$ cat src/rtl/word_serializer_tx.sv
// Word serializer: takes parallel words on a valid/ready handshake and shifts them out LSB-first on bit_out.
// Latency: bit 0 appears on bit_out one cycle after the handshake; a frame is LAST+1 contiguous bit_valid cycles.
// Backpressure: din_ready depends only on state and counters; it is high in IDLE, on the last frame bit when GAP==0, and in the final gap cycle.
// Optional: define WORD_SERIALIZER_PARITY_EN to append an even-parity bit after bit WIDTH-1.
module word_serializer_tx #(
   parameter int   WIDTH    = 14,
   parameter int   GAP      = 0,
   parameter logic IDLE_BIT = 1'b0
) (
   input  logic             clk,
   input  logic             rst,
   input  logic [WIDTH-1:0] din,
   input  logic             din_valid,
   output logic             din_ready,
   output logic             bit_out,
   output logic             bit_valid,
   output logic             frame_start,
   output logic             frame_done,
   output logic             busy
);

`ifdef WORD_SERIALIZER_PARITY_EN
   localparam int SW = WIDTH + 1;
`else
   localparam int SW = WIDTH;
`endif
   // LAST is the index of the final bit of a frame (the parity bit when enabled)
   localparam int LAST = SW - 1;
   localparam int CW   = $clog2(LAST + 1);
   localparam int GW   = (GAP < 2) ? 1 : $clog2(GAP);

   typedef enum logic [1:0] {
      ST_IDLE  = 2'd0,
      ST_SHIFT = 2'd1,
      ST_GAP   = 2'd2
   } state_t;

   state_t          state_q, state_d;
   logic [SW-1:0]   sreg_q, sreg_d;
   logic [CW-1:0]   cnt_q, cnt_d;
   logic [GW-1:0]   gcnt_q, gcnt_d;
   logic            bit_out_q, bit_out_d;
   logic            bit_valid_q, bit_valid_d;
   logic            frame_start_q, frame_start_d;
   logic            frame_done_q, frame_done_d;
   logic            busy_q, busy_d;
   logic            load;
   logic [SW-1:0]   load_word;

   // Word as it enters the shift register; parity is fixed at load time
`ifdef WORD_SERIALIZER_PARITY_EN
   assign load_word = {^din, din};
`else
   assign load_word = din;
`endif

   // Ready is a pure decode of the registered state and counters
   always_comb begin
      din_ready = 1'b0;
      case (state_q)
         ST_IDLE:  din_ready = 1'b1;
         ST_SHIFT: din_ready = (GAP == 0) && (cnt_q == CW'(LAST));
         ST_GAP:   din_ready = (gcnt_q == '0);
         default:  din_ready = 1'b0;
      endcase
   end

   // Next-state and next-output computation; all outputs are registered from these
   always_comb begin
      state_d       = state_q;
      sreg_d        = sreg_q;
      cnt_d         = cnt_q;
      gcnt_d        = gcnt_q;
      bit_out_d     = IDLE_BIT;
      bit_valid_d   = 1'b0;
      frame_start_d = 1'b0;
      frame_done_d  = 1'b0;
      load          = 1'b0;

      case (state_q)
         ST_IDLE: begin
            if (din_valid) load = 1'b1;
         end
         ST_SHIFT: begin
            if (cnt_q != CW'(LAST)) begin
               // present the next bit; done flags the final bit of the frame
               bit_out_d    = sreg_q[0];
               bit_valid_d  = 1'b1;
               sreg_d       = sreg_q >> 1;
               cnt_d        = cnt_q + CW'(1);
               frame_done_d = (cnt_q == CW'(LAST - 1));
            end else if (GAP > 0) begin
               state_d = ST_GAP;
               gcnt_d  = GW'(GAP - 1);
            end else if (din_valid) begin
               load = 1'b1;
            end else begin
               state_d = ST_IDLE;
            end
         end
         ST_GAP: begin
            if (gcnt_q != '0) begin
               gcnt_d = gcnt_q - GW'(1);
            end else if (din_valid) begin
               load = 1'b1;
            end else begin
               state_d = ST_IDLE;
            end
         end
         default: state_d = ST_IDLE;
      endcase

      // Accepting a word puts bit 0 on the wire next cycle and keeps the rest in the shifter
      if (load) begin
         state_d       = ST_SHIFT;
         sreg_d        = load_word >> 1;
         cnt_d         = '0;
         bit_out_d     = din[0];
         bit_valid_d   = 1'b1;
         frame_start_d = 1'b1;
         frame_done_d  = 1'b0;
      end

      busy_d = (state_d != ST_IDLE);
   end

   // State and output registers; reset drops any frame in flight without a done pulse
   always_ff @(posedge clk or posedge rst) begin
      if (rst) begin
         state_q       <= ST_IDLE;
         sreg_q        <= '0;
         cnt_q         <= '0;
         gcnt_q        <= '0;
         bit_out_q     <= IDLE_BIT;
         bit_valid_q   <= 1'b0;
         frame_start_q <= 1'b0;
         frame_done_q  <= 1'b0;
         busy_q        <= 1'b0;
      end else begin
         state_q       <= state_d;
         sreg_q        <= sreg_d;
         cnt_q         <= cnt_d;
         gcnt_q        <= gcnt_d;
         bit_out_q     <= bit_out_d;
         bit_valid_q   <= bit_valid_d;
         frame_start_q <= frame_start_d;
         frame_done_q  <= frame_done_d;
         busy_q        <= busy_d;
      end
   end

   assign bit_out     = bit_out_q;
   assign bit_valid   = bit_valid_q;
   assign frame_start = frame_start_q;
   assign frame_done  = frame_done_q;
   assign busy        = busy_q;

endmodule

$ cat config.mk
export PLATFORM = asap7
export DESIGN_NAME = word_serializer_tx
export DESIGN_NICKNAME = d
export VERILOG_FILES = /design/src/rtl/word_serializer_tx.sv
export SDC_FILE = /design/constraint.sdc
export NUM_CORES = 1
export LEC_CHECK = 0
export ABC_CLOCK_PERIOD_IN_PS = 935
export BUFFER_PORTS_ARGS = -buffer_cell BUFx2_ASAP7_75t_R
export CAP_MARGIN = 15
export CORE_MARGIN = 1
export CORE_UTILIZATION = 58
export CORNER = WC
export DETAILED_ROUTE_END_ITERATION = 8
export PLACE_DENSITY = 0.94
export SLEW_MARGIN = 10
export SYNTH_ARGS = -nofsm -noshare
export SYNTH_HDL_FRONTEND = slang
export SYNTH_SLANG_ARGS = --single-unit
$ cat constraint.sdc
# times in ps, capacitances in fF
create_clock -name clk -period 935 [get_ports clk]
set_input_delay 93.5 -clock clk [delete_from_list [all_inputs] [get_ports clk]]
set_output_delay 93.5 -clock clk [all_outputs]
set_load 2 [all_outputs]
[Word-level counts from Yosys, hierarchy flattened]
Index checks and enable logic that the tools add are counted.
Cells by class
  add/sub/neg operators: 2
  reductions and logical operators: 5
  mux-type cells: 27
  bitwise gates (word level): 1
  equal/unequal tests: 5
Operators by type and width (number)
  two-way mux 14 bit: 3
  two-way mux 1 bit: 14
  two-way mux 4 bit: 3
  == test 4 bit (second input constant): 2
  two-way mux 2 bit: 4
  case mux 1 bit (3 select lines): 2
  case mux 2 bit (3 select lines): 1
  nonzero test 2 bit: 3
  adder 4 x 1 -> 4 bit (second input constant): 1
  inequality test 4 bit (second input constant): 1
  == test 2 x 1 -> 1 bit (second input constant): 1
  == test 2 bit (second input constant): 1
  logical NOT 2 bit: 1
  AND reduction 2 bit: 1
  NOT 1 bit: 1
  subtractor 1 bit (second input constant): 1
Word-level totals
  output and inout port bits: 6
  flip-flop bits (word level): 26

[Depth between registers and ports, before layout]
Gate-level depths: netlist of run 1.
  depth after elaboration: 5
  gate-level depth with buffers: 6
  gate-level depth less buffers: 5

[Least setup slack after synthesis of run 1]
No wires, ideal clock.
  kind: flip-flop to flip-flop
  from: register cnt_q[0]
  to: register sreg_q[8]
  data required time: 897.2 ps
  stages on the path, launching flop included: 7
  clock period less this slack: 373.7 ps
  slack: 561.3 ps
  arrival time: 335.9 ps
  path through: DFFASRHQNx1 > OR2x6 > OA31x2 > INVx4 > BUFx12f > OA211x2 > AOI21x1
Between the ends
  word-level cells in the longest chain between the ends: 5
  elaborated cells between the ends (all ways): 7
  classes of those cells: eq/ne (1); mux (3); reduce/logical (3)
Ends and longest elaborated chain
  from (decl): RTL line 40  | logic [CW-1:0] cnt_q, cnt_d;
  from (signal assigned): RTL line 142  | cnt_q <= cnt_d;
  inequality test 4 bit *: RTL line 85  | if (cnt_q != CW'(LAST)) begin
  two-way mux 1 bit: RTL line 85
  case mux 1 bit (3 select lines): RTL line 80  | case (state_q)
  nonzero test 2 bit (no line)
  AND reduction 2 bit (no line)
  to (signal assigned): RTL line 141  | sreg_q <= sreg_d;
  to (decl): RTL line 39  | logic [SW-1:0] sreg_q, sreg_d;
Every way passes the cells marked *; elsewhere a longest branch is shown, timed or not.
A chain may end at the register's enable or synchronous reset.

[Final worst setup path of run 1]
  from: register cnt_q[0]
  to: output din_ready
Between the ends
  word-level cells in the longest chain between the ends: 2
Ends and longest elaborated chain
  == test 4 bit: RTL line 62  | ST_SHIFT: din_ready = (GAP == 0) && (cnt_q == CW'(LAST));
  case mux 1 bit (3 select lines): RTL line 60  | case (state_q)
  to (decl): RTL line 14  | output logic din_ready,
No other way between the ends.

==> results of run 1 <==
[routing by layer]
metal	up-vias	wire length (um)
M5	0	14
M3	62	116
M1	391	-
M2	542	87
M7	-	0
M6	0	0
M4	16	22
[final timing paths]
check                           from           to  slack [ps]  cells after the start
setup / recovery            cnt_q[0]    din_ready         403                      4
hold / removal                   rst  frame_start          30                      2
setup reg to reg            cnt_q[0]    sreg_q[3]         489                      5
hold reg to reg            sreg_q[8]    sreg_q[7]          79                      1
max in group asynchronous        rst    sreg_q[3]         776                      4
min in group clk             din[13]   sreg_q[12]          64                      2
[layout by cell type (no fill, tap or decap), types with 2 or more instances in the layout]
master,count
AOI21x1,11
AO21x1,2
OA211x2,13
OAI21x1,4
BUFx2,26
DFFASRHQNx1,21
TIEHIx1,21
OR2x2,2
INVx1,10
BUFx4f,2
OR3x1,3
NAND2x1,14
[power by group]
| group | switching (mW) | leakage (nW) | internal (mW) |
|---|---|---|---|
| Combinational | 0.0158 | 124 | 0.0165 |
| Clock | 0.00595 | 3.77 | 0.00340 |
| Sequential | 0.00703 | 47.0 | 0.0316 |
[metrics by stage]
step	area (um2)	total power, mW	std cells	hold slack [ps]
detailed placement	18.4	0.0714	170	82.4
finish	19.0	0.0804	176	29.6
global route	19.0	0.0836	176	26.3
global placement	18.4	0.0705	170	80.4
floorplan	16.5	0.0679	119	79.1
CTS	18.7	0.0805	174	62.4
[logic make-up (layout without fill, tap and decap cells)]
logic type      count (synthesis)  after routing  share of synthesized area
compound gates                 33             33                      0.250
xor+xnor                        1              1                     0.0103
buf+inv                        19             40                     0.0822
flops                          21             21                      0.510
other cells                     1             21                    0.00280
simple gates                   24             24                      0.145
[sequential cells by signal (all words and copies together) (netlist names)]
register	cells
frame_done	1
frame_start	1
cnt_q	4
state_q	1
bit_out	1
sreg_q	13
[area by class of cell]
cell class | instances | area (um2)
sequential | 21 | 7.96
tie | 21 | 0.919
inverter | 12 | 0.583
timing repair buffer | 24 | 1.84
clock buffer | 4 | 0.292
tap | 36 | 1.05
fill | 129 | 5.96
multi-input combinational | 58 | 6.33
==> flow_summary.json, run 1 <==
{
  "post-route-util": 0.761,
  "busiest_layer": "M2",
  "ys_seq_area_frac": 0.510,
  "via_per_inst": 5.74,
  "place_ws_ps": 492,
  "m3_usage": 0.112,
  "area_growth_pct": 21.5,
  "power_leakage_nw": 175,
  "cp_num_buf_inv": 2,
  "synth_ff_type": "DFFASRHQNx1",
  "start_kind": "flip-flop",
  "yosysTopAreaCell": "DFFASRHQNx1",
  "crit_chain": "OR2x6 > OA31x2 > INVx4 > BUFx2",
  "cts_setup_buffers": 0,
  "grtUsageTotal": 0.0614,
  "clockBufferDepth": 2,
  "maxSlewHeadroom": 0.489,
  "worstPathArrival_ps": 438,
  "nNetsFinal": 158,
  "setup_viol": 0,
  "worst_path_largest_cell_delay_ps": 131,
  "h-tree-depth": 1,
  "avgSynthCellArea_um2": 0.158,
  "drc": 0,
  "ant_nets": 0,
  "synth_common_cells": "DFFASRHQNx1 (21), NAND2x1 (14), OA211x2 (13), AOI21x1 (11), INVx1 (10)",
  "end_kind": "primary output",
  "port_buffers": 22,
  "yosysMostFrequentCell": "DFFASRHQNx1",
  "hpwl_um": 173,
  "clkSinkCount": 21,
  "critical_path.top_delay_family": "flip-flops",
  "grt_max_degree": 28,
  "worst_slack_ps": 403,
  "skew_ps": 7.00,
  "num_antenna_cells": 0,
  "drt_iter0_markers": 61,
  "status": "complete, no violations",
  "cts_resized": 0,
  "netlist_instances": 99,
  "period_needed_ps": 532,
  "cp.required_ps": 842,
  "drt-total-wl_um": 240,
  "synth_cell_types": 23,
  "drv_slew": 0,
  "ys_async_sr_fraction": 1.00,
  "insertion_delay_ps": 68,
  "routedWlPerCell_um": 1.36,
  "ys_seq_elements": 21,
  "drtPass1Iterations": 2,
  "grt_pass1_vias": 967,
  "max_freq_mhz": 1880,
  "worstSetupPathType": "reg2out",
  "drive_above_1_share": 0.364,
  "clock_tree.root_cell": "BUFx2",
  "synth-warning-count": 1,
  "peakVddDrop_uv": 2050,
  "die_h_um": 7.19,
  "pin_count": 23,
  "grt_use_m4": 0.0213,
  "cp_max_fo": 19,
  "cts_tree": "built",
  "gr-total-overflow": 0,
  "rows": 18,
  "grt_pass1_wl_um": 407,
  "vias": 1011,
  "cts_made_buffers": 3,
  "start_util": 0.626,
  "design.core.area_um2": 24.9,
  "synth_area_leaders": "DFFASRHQNx1 (51%), OA211x2 (9.7%), AOI21x1 (8.2%)",
  "powerDensity_nw_per_um2": 4240,
  "die-width_um": 7.19,
  "synth_area_um2": 15.6,
  "maxCapViolCount": 0,
  "hold_viol": 0,
  "rsz0062_at_grt": "false",
  "cts.clk_slew.worst_paths_ps": 54,
  "grt_util_m2": 0.143,
  "fp.dieArea_um2": 51.7,
  "tightest_slew_ps": 164,
  "yosys.area.top_type_share": 0.510,
  "min_path_type": "in2async",
  "finalSetupTns_ps": 0,
  "fin_crit_sh": 0.569,
  "hold_buffers": 0,
  "slowest_stage": "DFFASRHQNx1",
  "place.gp.congestion": 0.483
}
(Power assumes the default switching activity.)
==> inputs of run 2 (changes only) <==
ABC_AREA = 1   (was unset)
ABC_CLOCK_PERIOD_IN_PS = 550   (was 935)
CORE_UTILIZATION = 56   (was 58)
PLACE_DENSITY = 0.9   (was 0.94)
clock period = 550 ps   (was 935 ps; I/O delays follow)
==> run 2 against run 1 <==
Final cell count increased by 17%. Final area increased by 19%. Global-route usage increased by 0.53 points. Sequential share of layout area fell by 6.6 points. Non-clock buffer count is 1 higher. Combinational power is 130% higher. First-iteration DRC count shrank 20%. Clock skew rose by 0.36 ps. Clock power rose by 120%. Total power is 90% higher. Critical path type unchanged. Critical path depth is 1 higher. Largest power group is now combinational logic.
==> flow_summary.json, run 2 <==
{
  "drt-total-wl_um": 294,
  "powerDensity_nw_per_um2": 6810,
  "min_path_type": "in2reg",
  "cts.clk_slew.worst_paths_ps": 56,
  "synth_common_cells": "NAND3x1 (36), INVx1 (24), DFFASRHQNx1 (21), NAND2x1 (19)",
  "worstSetupPathType": "reg2out",
  "period_needed_ps": 507,
  "multi_input_area_um2": 9.05,
  "cp.required_ps": 495,
  "stdcell_area_um2": 22.5,
  "gr-total-overflow": 0,
  "ys_seq_elements": 21,
  "cts_made_buffers": 3,
  "die-width_um": 7.81,
  "ys_async_sr_fraction": 1.00,
  "h-tree-depth": 1,
  "grt_pass1_wl_um": 520,
  "post-route-util": 0.686,
  "yosys.area.top_type_share": 0.421,
  "tightest_slew_ps": 206,
  "design.core.area_um2": 32.8,
  "end_kind": "primary output",
  "maxCapViolCount": 0,
  "ys_seq_area_frac": 0.421,
  "largest_reg_flops": 13,
  "drc": 0,
  "cts_tree": "built",
  "power_leakage_nw": 172,
  "clockBufferDepth": 2,
  "grt_max_degree": 23,
  "fp.dieArea_um2": 61.0,
  "max_flop_register": "sreg_q",
  "drt_iter0_markers": 49,
  "num_antenna_cells": 0,
  "rrSetupSlack_ps": 99,
  "yosysTopAreaCell": "DFFASRHQNx1",
  "routedWlPerCell_um": 1.43,
  "clock_tree.root_cell": "BUFx2",
  "cp_max_fo": 22,
  "synth_area_um2": 18.9,
  "die_h_um": 7.81,
  "synth_ff_type": "DFFASRHQNx1",
  "nNetsFinal": 182,
  "hold_buffers": 0,
  "maxSlewHeadroom": 0.357,
  "finalSetupTns_ps": 0,
  "ant_nets": 0,
  "via_per_inst": 5.79,
  "fillers": 163,
  "synth_area_leaders": "DFFASRHQNx1 (42%), NAND3x1 (31%), NAND2x1 (8.8%)",
  "max_freq_mhz": 1970,
  "vias": 1192,
  "worstPathArrival_ps": 452,
  "final_cells": 206,
  "netlist_instances": 125,
  "placed_area_um2": 22.0,
  "hpwl_um": 224,
  "p_int_mw": 0.0872,
  "hold_viol": 0,
  "p_sw_mw": 0.0656,
  "yosysMostFrequentCell": "NAND3x1",
  "comb_power_share": 0.480,
  "peakVddDrop_uv": 6180,
  "grtUsageTotal": 0.0666,
  "placed_cells": 202,
  "avgSynthCellArea_um2": 0.151,
  "rsz0062_at_grt": "false",
  "insertion_delay_ps": 70,
  "status": "complete, no violations",
  "grt_pass1_vias": 1217,
  "start_util": 0.577,
  "cts_resized": 0,
  "fin_crit_sh": 0.921,
  "pin_count": 23,
  "switching_share": 0.429,
  "area_growth_pct": 18.9,
  "cts_setup_buffers": 0,
  "mostFrequentLayoutCells": "NAND3x1 (36), BUFx2 (27), INVx1 (23)",
  "drtPass1Iterations": 2,
  "place.gp.congestion": 0.467,
  "setup_viol": 0,
  "seqCellArea_um2": 7.96,
  "rows": 21,
  "skew_ps": 7.36,
  "pwr-share-seq": 0.383,
  "synth-warning-count": 1,
  "clkSinkCount": 21,
  "top_regs": "sreg_q (13), cnt_q (4)",
  "power_frac_clock": 0.137,
  "drv_slew": 0,
  "layout_commonest_cell": "NAND3x1",
  "synth_cell_types": 15,
  "port_buffers": 22,
  "start_kind": "flip-flop",
  "drive_above_1_share": 0.195
}
[run 2: changes by cell type after synthesis, moves of 2 or more]
cell	before	now
OAI22x1	0	3
OA211x2	13	0
NAND2x1	14	19
NAND3x1	0	36
NOR2x1	0	2
OR3x1	3	1
AOI21x1	11	0
BUFx3	0	5
INVx1	10	24
[run 2: logic make-up after synthesis]
| group | Yosys count | share of synthesized area |
|---|---|---|
| other | 1 | 0.00231 |
| DFF | 21 | 0.421 |
| buffers and inverters | 34 | 0.0979 |
| xor gates and xnor gates | 1 | 0.00848 |
| and+or+nand+nor | 60 | 0.418 |
| AOI/OAI and AO/OA | 8 | 0.0524 |
[run 2: metal layers]
metal / routed length (um) / global-route usage / share of wire / vias up
M1: - / - / - / 447
M2: 96 / 0.129 / 0.33 / 668
M3: 163 / 0.154 / 0.55 / 62
M4: 23 / 0.0194 / 0.078 / 15
M5: 11 / 0.0209 / 0.037 / 0
M6: 0 / 0 / 0 / 0
M7: 0 / 0 / 0 / -
[run 2: worst max-delay path: stages, from the launching register on]
cell and delay, ps:
DFFASRHQNx1 144, INVx1 33, NAND2x1 20, OAI21x1 29
BUFx3 85, BUFx2 62
[run 2: path summary, 6_finish.rpt]
path                               endpoint       start  cells after the start
worst min register to register   sreg_q[12]  sreg_q[12]                      1
worst max-delay path              din_ready    cnt_q[0]                      5
worst max register to register     cnt_q[2]    cnt_q[0]                      6
min in group asynchronous       frame_start         rst                      2
worst min-delay path             sreg_q[12]     din[13]                      3
max in group asynchronous         sreg_q[7]         rst                      2
[run 2: area by class of cell]
type                       instances  share of cell area
multi-input combinational         69               0.403
sequential                        21               0.354
clock buffer                       4              0.0188
tap                               42              0.0545
inverter                          24              0.0473
timing repair buffer              25              0.0817
tie                               21              0.0409
[run 2: power by group through the flow]
stage                     registers (mW)  clock network, mW  logic, mW
after global placement            0.0591                  0     0.0716
after detailed placement          0.0596                  0     0.0733
after floorplan                   0.0550                  0     0.0708
after CTS                         0.0586             0.0214     0.0735
final                             0.0586             0.0210     0.0734
after global routing              0.0595             0.0223     0.0775
[run 2: stage by stage]
step	hold WS (ps)	worst slack (ps)	power, mW
6_report	2.73	43.2	0.153
3_5_place_dp	83.1	120	0.133
2_1_floorplan	57.4	188	0.126
5_1_grt	0.181	26.7	0.159
3_3_place_gp	83.9	127	0.131
4_1_cts	2.67	48.7	0.153
